### src/rtl/dmem_port_arbiter_if.sv
// Bundle of the core/debug request ports, the debug halt handshake and the MMU data port.
// The arbiter takes the slave view; requesters and the MMU model take the master view.
interface dmem_port_arbiter_if;
    logic        c_req;
    logic        c_we;
    logic [31:0] c_addr;
    logic [31:0] c_wdata;
    logic [3:0]  c_be;
    logic        c_signed;
    logic        c_gnt;
    logic        c_rvalid;
    logic [31:0] c_rdata;

    logic        d_req;
    logic        d_we;
    logic [31:0] d_addr;
    logic [31:0] d_wdata;
    logic [3:0]  d_be;
    logic        d_signed;
    logic        d_gnt;
    logic        d_rvalid;
    logic [31:0] d_rdata;

    logic        dbg_halt;
    logic        dbg_halt_ack;

    logic        dm_we;
    logic [31:0] dm_addr;
    logic [31:0] dm_di;
    logic [3:0]  dm_be;
    logic        dm_signed;
    logic [31:0] dm_do;

    modport slave (
        input  c_req, c_we, c_addr, c_wdata, c_be, c_signed,
        output c_gnt, c_rvalid, c_rdata,
        input  d_req, d_we, d_addr, d_wdata, d_be, d_signed,
        output d_gnt, d_rvalid, d_rdata,
        input  dbg_halt,
        output dbg_halt_ack,
        output dm_we, dm_addr, dm_di, dm_be, dm_signed,
        input  dm_do
    );

    modport master (
        output c_req, c_we, c_addr, c_wdata, c_be, c_signed,
        input  c_gnt, c_rvalid, c_rdata,
        output d_req, d_we, d_addr, d_wdata, d_be, d_signed,
        input  d_gnt, d_rvalid, d_rdata,
        output dbg_halt,
        input  dbg_halt_ack,
        input  dm_we, dm_addr, dm_di, dm_be, dm_signed,
        output dm_do
    );
endinterface

### src/rtl/dmem_port_arbiter.sv
// Shares one MMU data port between the core (C) and the debug/boot loader (D),
// with starvation override for D, read-data return routing and a debug halt handshake.
module dmem_port_arbiter #(
    parameter int MAX_WAIT = 4,
    parameter int WAIT_W   = 3
) (
    input  logic                  clk,
    input  logic                  resetb,
    dmem_port_arbiter_if.slave    bus
);
    typedef enum logic [1:0] {ARB, DRAIN, HALT} state_t;
    typedef enum logic [1:0] {OWN_NONE, OWN_C, OWN_D} owner_t;

    state_t              state;
    state_t              state_nxt;
    owner_t              rd_owner;
    logic [WAIT_W-1:0]   wait_cnt;
    logic                halt_ack;
    logic                c_gnt;
    logic                d_gnt;
    logic                d_starved;

    assign d_starved = (wait_cnt == WAIT_W'(MAX_WAIT));

    always_comb begin
        // NOTE: every output of this block gets a default first, so no path can infer a latch.
        c_gnt     = 1'b0;
        d_gnt     = 1'b0;
        state_nxt = state;
        case (state)
            ARB: begin
                if (bus.c_req && !(bus.d_req && d_starved)) begin
                    c_gnt = 1'b1;
                end else if (bus.d_req) begin
                    d_gnt = 1'b1;
                end
                state_nxt = bus.dbg_halt ? DRAIN : ARB;
            end
            DRAIN: state_nxt = bus.dbg_halt ? HALT : ARB;
            HALT: begin
                d_gnt     = bus.d_req;
                state_nxt = bus.dbg_halt ? HALT : ARB;
            end
            default: state_nxt = ARB;
        endcase
        // Grants are combinational, so they must be forced off while reset is asserted.
        if (!resetb) begin
            c_gnt = 1'b0;
            d_gnt = 1'b0;
        end
    end

    always_comb begin
        bus.dm_we     = 1'b0;
        bus.dm_addr   = '0;
        bus.dm_di     = '0;
        bus.dm_be     = '0;
        bus.dm_signed = 1'b0;
        if (c_gnt) begin
            bus.dm_we     = bus.c_we;
            bus.dm_addr   = bus.c_addr;
            bus.dm_di     = bus.c_wdata;
            bus.dm_be     = bus.c_be;
            bus.dm_signed = bus.c_signed;
        end else if (d_gnt) begin
            bus.dm_we     = bus.d_we;
            bus.dm_addr   = bus.d_addr;
            bus.dm_di     = bus.d_wdata;
            bus.dm_be     = bus.d_be;
            bus.dm_signed = bus.d_signed;
        end
    end

    always_ff @(posedge clk or negedge resetb) begin
        // NOTE: state is updated with non-blocking assignments so every flop samples pre-edge values.
        if (!resetb) begin
            state    <= ARB;
            wait_cnt <= '0;
            rd_owner <= OWN_NONE;
            halt_ack <= 1'b0;
        end else begin
            state    <= state_nxt;
            halt_ack <= (state_nxt == HALT);

            if (state == ARB && bus.d_req && !d_gnt) begin
                wait_cnt <= d_starved ? wait_cnt : wait_cnt + WAIT_W'(1);
            end else begin
                wait_cnt <= '0;
            end

            if (c_gnt && !bus.c_we) begin
                rd_owner <= OWN_C;
            end else if (d_gnt && !bus.d_we) begin
                rd_owner <= OWN_D;
            end else begin
                rd_owner <= OWN_NONE;
            end
        end
    end

    assign bus.c_gnt        = c_gnt;
    assign bus.d_gnt        = d_gnt;
    assign bus.c_rvalid     = (rd_owner == OWN_C);
    assign bus.d_rvalid     = (rd_owner == OWN_D);
    assign bus.c_rdata      = bus.dm_do;
    assign bus.d_rdata      = bus.dm_do;
    assign bus.dbg_halt_ack = halt_ack;
endmodule

### src/flat_wrapper.sv
// flat-port wrapper written by rule: the top's interface ports become plain ports
module dmem_port_arbiter_flat 
#(
    parameter int MAX_WAIT = 4,
    parameter int WAIT_W   = 3
)
  (clk, resetb, bus_c_req, bus_c_we, bus_c_addr, bus_c_wdata, bus_c_be, bus_c_signed, bus_c_gnt, bus_c_rvalid, bus_c_rdata, bus_d_req, bus_d_we, bus_d_addr, bus_d_wdata, bus_d_be, bus_d_signed, bus_d_gnt, bus_d_rvalid, bus_d_rdata, bus_dbg_halt, bus_dbg_halt_ack, bus_dm_we, bus_dm_addr, bus_dm_di, bus_dm_be, bus_dm_signed, bus_dm_do);
  dmem_port_arbiter_if bus_i ();
  input  logic clk;
  input  logic resetb;
  input wire logic [$bits(bus_i.c_req)-1:0] bus_c_req;
  input wire logic [$bits(bus_i.c_we)-1:0] bus_c_we;
  input wire logic [$bits(bus_i.c_addr)-1:0] bus_c_addr;
  input wire logic [$bits(bus_i.c_wdata)-1:0] bus_c_wdata;
  input wire logic [$bits(bus_i.c_be)-1:0] bus_c_be;
  input wire logic [$bits(bus_i.c_signed)-1:0] bus_c_signed;
  output wire logic [$bits(bus_i.c_gnt)-1:0] bus_c_gnt;
  output wire logic [$bits(bus_i.c_rvalid)-1:0] bus_c_rvalid;
  output wire logic [$bits(bus_i.c_rdata)-1:0] bus_c_rdata;
  input wire logic [$bits(bus_i.d_req)-1:0] bus_d_req;
  input wire logic [$bits(bus_i.d_we)-1:0] bus_d_we;
  input wire logic [$bits(bus_i.d_addr)-1:0] bus_d_addr;
  input wire logic [$bits(bus_i.d_wdata)-1:0] bus_d_wdata;
  input wire logic [$bits(bus_i.d_be)-1:0] bus_d_be;
  input wire logic [$bits(bus_i.d_signed)-1:0] bus_d_signed;
  output wire logic [$bits(bus_i.d_gnt)-1:0] bus_d_gnt;
  output wire logic [$bits(bus_i.d_rvalid)-1:0] bus_d_rvalid;
  output wire logic [$bits(bus_i.d_rdata)-1:0] bus_d_rdata;
  input wire logic [$bits(bus_i.dbg_halt)-1:0] bus_dbg_halt;
  output wire logic [$bits(bus_i.dbg_halt_ack)-1:0] bus_dbg_halt_ack;
  output wire logic [$bits(bus_i.dm_we)-1:0] bus_dm_we;
  output wire logic [$bits(bus_i.dm_addr)-1:0] bus_dm_addr;
  output wire logic [$bits(bus_i.dm_di)-1:0] bus_dm_di;
  output wire logic [$bits(bus_i.dm_be)-1:0] bus_dm_be;
  output wire logic [$bits(bus_i.dm_signed)-1:0] bus_dm_signed;
  input wire logic [$bits(bus_i.dm_do)-1:0] bus_dm_do;
  assign bus_i.c_req = bus_c_req;
  assign bus_i.c_we = bus_c_we;
  assign bus_i.c_addr = bus_c_addr;
  assign bus_i.c_wdata = bus_c_wdata;
  assign bus_i.c_be = bus_c_be;
  assign bus_i.c_signed = bus_c_signed;
  assign bus_c_gnt = bus_i.c_gnt;
  assign bus_c_rvalid = bus_i.c_rvalid;
  assign bus_c_rdata = bus_i.c_rdata;
  assign bus_i.d_req = bus_d_req;
  assign bus_i.d_we = bus_d_we;
  assign bus_i.d_addr = bus_d_addr;
  assign bus_i.d_wdata = bus_d_wdata;
  assign bus_i.d_be = bus_d_be;
  assign bus_i.d_signed = bus_d_signed;
  assign bus_d_gnt = bus_i.d_gnt;
  assign bus_d_rvalid = bus_i.d_rvalid;
  assign bus_d_rdata = bus_i.d_rdata;
  assign bus_i.dbg_halt = bus_dbg_halt;
  assign bus_dbg_halt_ack = bus_i.dbg_halt_ack;
  assign bus_dm_we = bus_i.dm_we;
  assign bus_dm_addr = bus_i.dm_addr;
  assign bus_dm_di = bus_i.dm_di;
  assign bus_dm_be = bus_i.dm_be;
  assign bus_dm_signed = bus_i.dm_signed;
  assign bus_i.dm_do = bus_dm_do;
  dmem_port_arbiter #(.MAX_WAIT(MAX_WAIT), .WAIT_W(WAIT_W)) u_core (.clk(clk), .resetb(resetb), .bus(bus_i));
endmodule
### config.mk
export PLATFORM = asap7
export DESIGN_NAME = dmem_port_arbiter_flat
export DESIGN_NICKNAME = d
export VERILOG_FILES = /design/src/rtl/dmem_port_arbiter_if.sv /design/src/rtl/dmem_port_arbiter.sv /design/src/flat_wrapper.sv
export SDC_FILE = /design/constraint.sdc
export NUM_CORES = 1
export LEC_CHECK = 0
export BUFFER_PORTS_ARGS = -buffer_cell BUFx2_ASAP7_75t_R
export CAP_MARGIN = 0
export CORE_ASPECT_RATIO = 1.25
export CORE_MARGIN = 1
export CORE_UTILIZATION = 32
export CORNER = WC
export CTS_CLUSTER_DIAMETER = 20
export DETAILED_ROUTE_END_ITERATION = 6
export PLACE_DENSITY = 0.8
export SYNTH_ARGS = -nofsm -noshare
export SYNTH_HDL_FRONTEND = slang
export SYNTH_SLANG_ARGS = --single-unit
### constraint.sdc
# times in ps, capacitances in fF
create_clock -name clk -period 350 [get_ports clk]
set_input_delay 35 -clock clk [delete_from_list [all_inputs] [get_ports clk]]
set_output_delay 35 -clock clk [all_outputs]
set_load 2 [all_outputs]
==> metrics list <==
- For this run, the number of Yosys warnings is 1.
- Total power density per cell area: 4070 nW/um2
* Number of design-rule violations left by the first detailed-router iteration: 61
- The clock arrives with 1.48 ps of skew.
* Share of synthesized cell area in and, or, nand and nor gates: 0.436
- After detailed routing, the number of remaining DRC violations is 0.
* Slowest library cell on the worst path: DFFASRHQNx1
- Final cell count without fillers: 582
- Max-cap violations in this run came to 0.
- TritonCTS built the clock tree.
* Kind of start point of the critical path: flop
- Max Clk Rate: 2270 MHz
- The critical path goes through NAND2x1 -> OA31x2 -> BUFx4f -> AND3x1 -> AO21x1 -> BUFx2.
* Min cycle time layout: 441 ps
* Final HPWL DP: 897 um
- The largest single stage delay on the critical path is 97 ps.
- Measured in cells, the most critical reg-to-reg path has a length of 7.
- After synthesis, the share of flip-flops with an asynchronous set or reset is 1.00.
- For this run, the detailed router's first-pass iteration total came to 3.
- Initial Util: 0.330
- TritonCTS created 3 clock buffers.
- Data required time of the worst path: 315 ps
- Synthesis produced a netlist whose cell count is 350.
* Ratio of cells with drive above 1 in the final layout: 0.524
- Syn avg cell area: 0.0902 um2
- Quantity of I/O buffers inserted on ports: 219
- Worst setup endpoint: bus_dm_be[0]
* Buffer type at the clock tree root: BUFx4
* Clk sink count: 7
- The worst setup path is of the flop to primary output kind.
- Path category of the worst min-delay check: input pin to flop
- Final worst-path cycle share: 1.26
- Relative to the synthesized area, the layout overhead comes to 48.8%.
* Critical path capture point type: primary output
- Clock slew at reported path FFs: 19 ps
- From bottom edge to top edge, the die measures 13.1 um.
- Synthesized area: 31.6 um2
- Vias after detailed routing: 3860
- GRT overflow: 0
- Latest clock arrival within the worst-skew pair: 65 ps
* Maximum fanout encountered on the critical timing path: 9
- Hold Vio Cnt, Final: 0
- Leakage component of the power: 0.692 uW
* Max clock buf depth: 2
- Number of standard-cell rows in the floorplan: 40
- Post-route ant nets: 0
- Core ar.: 95.6 um2
- Global-route wire length before repair: 1.70 mm
- In this run, synthesis produced a sequential element count of 7.
- Critical path buffers and inverters: 2
- Area fraction in compound gates after synthesis: 0.219
- Register area share after synthesis: 0.0840
- Worst-Margin Slew: 160 ps
* Number of pins exceeding their max-slew limit in the final report: 0
* Vias in the first global route: 3770
- Pin count of the biggest net entering global routing: 72
* Gpl congestion: 0.591
* Sum of internal, switching and leakage power: 191 uW
- Setup-failing EPs final: 75
- Among all flip-flop cells after synthesis, the most frequent one is DFFASRHQNx1.
- The final layout contains 680 nets.
* Worst reg2reg path startpoint: u_core.bus.dbg_halt_ack$_DFF_PN0_
- In this run the count of I/O pins placed on the die edge is 316.
* # placed instances: 572
* Final wirelength: 1.12 mm
- For this run, the total global-route usage over all layers was measured as 0.0891.
* X dimension of the die: 10.9 um
- Timing startpoint of the critical path: u_core.wait_cnt[0]$_DFFE_PN0P_
- RSZ-0062 raised after global routing: yes
* H-tree depth: 1
- After detailed routing, the average wire length per cell comes to 1.93 um.
- Synth unique cells: 18
- Peak supply drop: 1.19 mV
- Combinational family with the most area after synthesis: simple AND/OR/NAND/NOR gates
* Worst r2r dst: u_core.rd_owner[1]$_DFF_PN0_
* Reg2reg setup slack: -32 ps
- In the routed layout, each cell is associated on average with a via count of 6.63.
- The kind of cell with the highest combined delay along the critical path is flip-flops.
- After layout, the worst setup slack is -91.0 ps.
* Area share of fa/ha/maj cells after synthesis: 0
* Share of the synthesized netlist area taken by xor and xnor gates: 0.0102
- The run finished, with violations left.
- Post-Route Utilization: 0.491
- Number of antenna repair diodes: 0
- Slew headroom: 0.499
* Critical path depth in cells: 6
* Final-layout worst hold slack: 3.37 ps
* Violated checks: negative setup slack
* Signal arrival time at the worst endpoint: 406 ps
- The die covers 143 um2.
## per-layer routing
layer  routed length, um  vias up  GRT usage
M7                     0        -          0
M6                     5        0    0.00433
M5                   115       34     0.0465
M4                   178      163     0.0535
M3                   479      354      0.167
M2                   342     1847      0.171
M1                     -     1462          -
## where the power goes
part | switching, uW | internal, uW | leakage, uW
Sequential | 1.03 | 14.9 | 0.0138
Clock | 6.58 | 14.1 | 0.00589
Combinational | 71.4 | 82.4 | 0.672
## final cells by class
class / count / area (um2)
tap: 80 / 2.33
fill: 501 / 48.7
sequential: 7 / 2.65
multi-input combinational: 234 / 21.1
tie: 7 / 0.306
inverter: 6 / 0.262
clock buffer: 4 / 0.379
timing repair buffer: 244 / 19.9
## how the worst min path moves through the flow
stage	from	endpoint	slack [ps]	cells after the start
after detailed placement	resetb	u_core.rd_owner[1]$_DFF_PN0_	65	2
after global routing	bus_c_we	u_core.rd_owner[0]$_DFF_PN0_	5	3
after CTS	bus_c_we	u_core.rd_owner[0]$_DFF_PN0_	3	3
after floorplan	resetb	u_core.bus.dbg_halt_ack$_DFF_PN0_	7	0
final	bus_c_we	u_core.rd_owner[0]$_DFF_PN0_	3	3
after global placement	resetb	u_core.state[0]$_DFF_PN0_	64	2
## cell usage in the layout, fill, tap and decap left out
cell type	netlist	final
BUFx2	94	166
AND2x4	0	2
BUFx12f	0	3
DFFASRHQNx1	7	7
BUFx6f	1	7
AND2x2	8	6
AO31x2	1	1
INVx1	6	6
BUFx4	0	3
BUFx3	7	67
OA211x2	2	2
AO21x1	70	70
OR3x1	1	1
AND4x2	1	1
OA31x2	1	1
NOR2x1	2	2
XOR2x2	2	2
AND3x1	143	143
TIEHIx1	1	7
OAI21x1	1	1
BUFx4f	0	2
NAND2x1	2	2
## cells in the mapped netlist (all sizes together), types with 2 or more instances
master,count,area share
INV,6,0.0083
XOR2,2,0.010
BUF,102,0.24
NOR2,2,0.0055
AO21,70,0.19
DFFASRHQN,7,0.084
AND3,143,0.40
AND2,8,0.022
NAND2,2,0.0055
OA211,2,0.0074
## cell families after synthesis
logic type | Yosys count
buffers and inverters | 108
DFF | 7
xor gates and xnor gates | 2
other | 1
AOI/OAI and AO/OA | 75
and+or+nand+nor | 157
## worst min-delay path, cell delays in order
cell and delay [ps]:
BUFx2 21, INVx1 10, AND3x1 23
## registers in the layout, summed over array words and instances (netlist names)
register,count
u_core.wait_cnt,3
u_core.rd_owner,2
u_core.bus.dbg_halt_ack,1
u_core.state,1
## repair_timing
| action | CTS | global route |
|---|---|---|
| endpoints found under the setup margin | 74 | 76 |
| hold buffers | 2 | 0 |
| pin swaps | 3 | 1 |
| setup buffers | 3 | 1 |
| endpoints found under the hold margin | 8 | 0 |
| resized for setup | 74 | 7 |
## stage by stage
stage | setup WS, ps | TNS (ps) | cell area (um2)
finish | -91.0 | -6078 | 47.0
global route | -101 | -6841 | 47.0
CTS | -90.1 | -5762 | 46.7
detailed placement | -22.4 | -1347 | 44.5
global placement | -20.7 | -1172 | 44.5
floorplan | -10.1 | -622 | 31.9
Note: power is estimated with default switching activity, not from simulation.
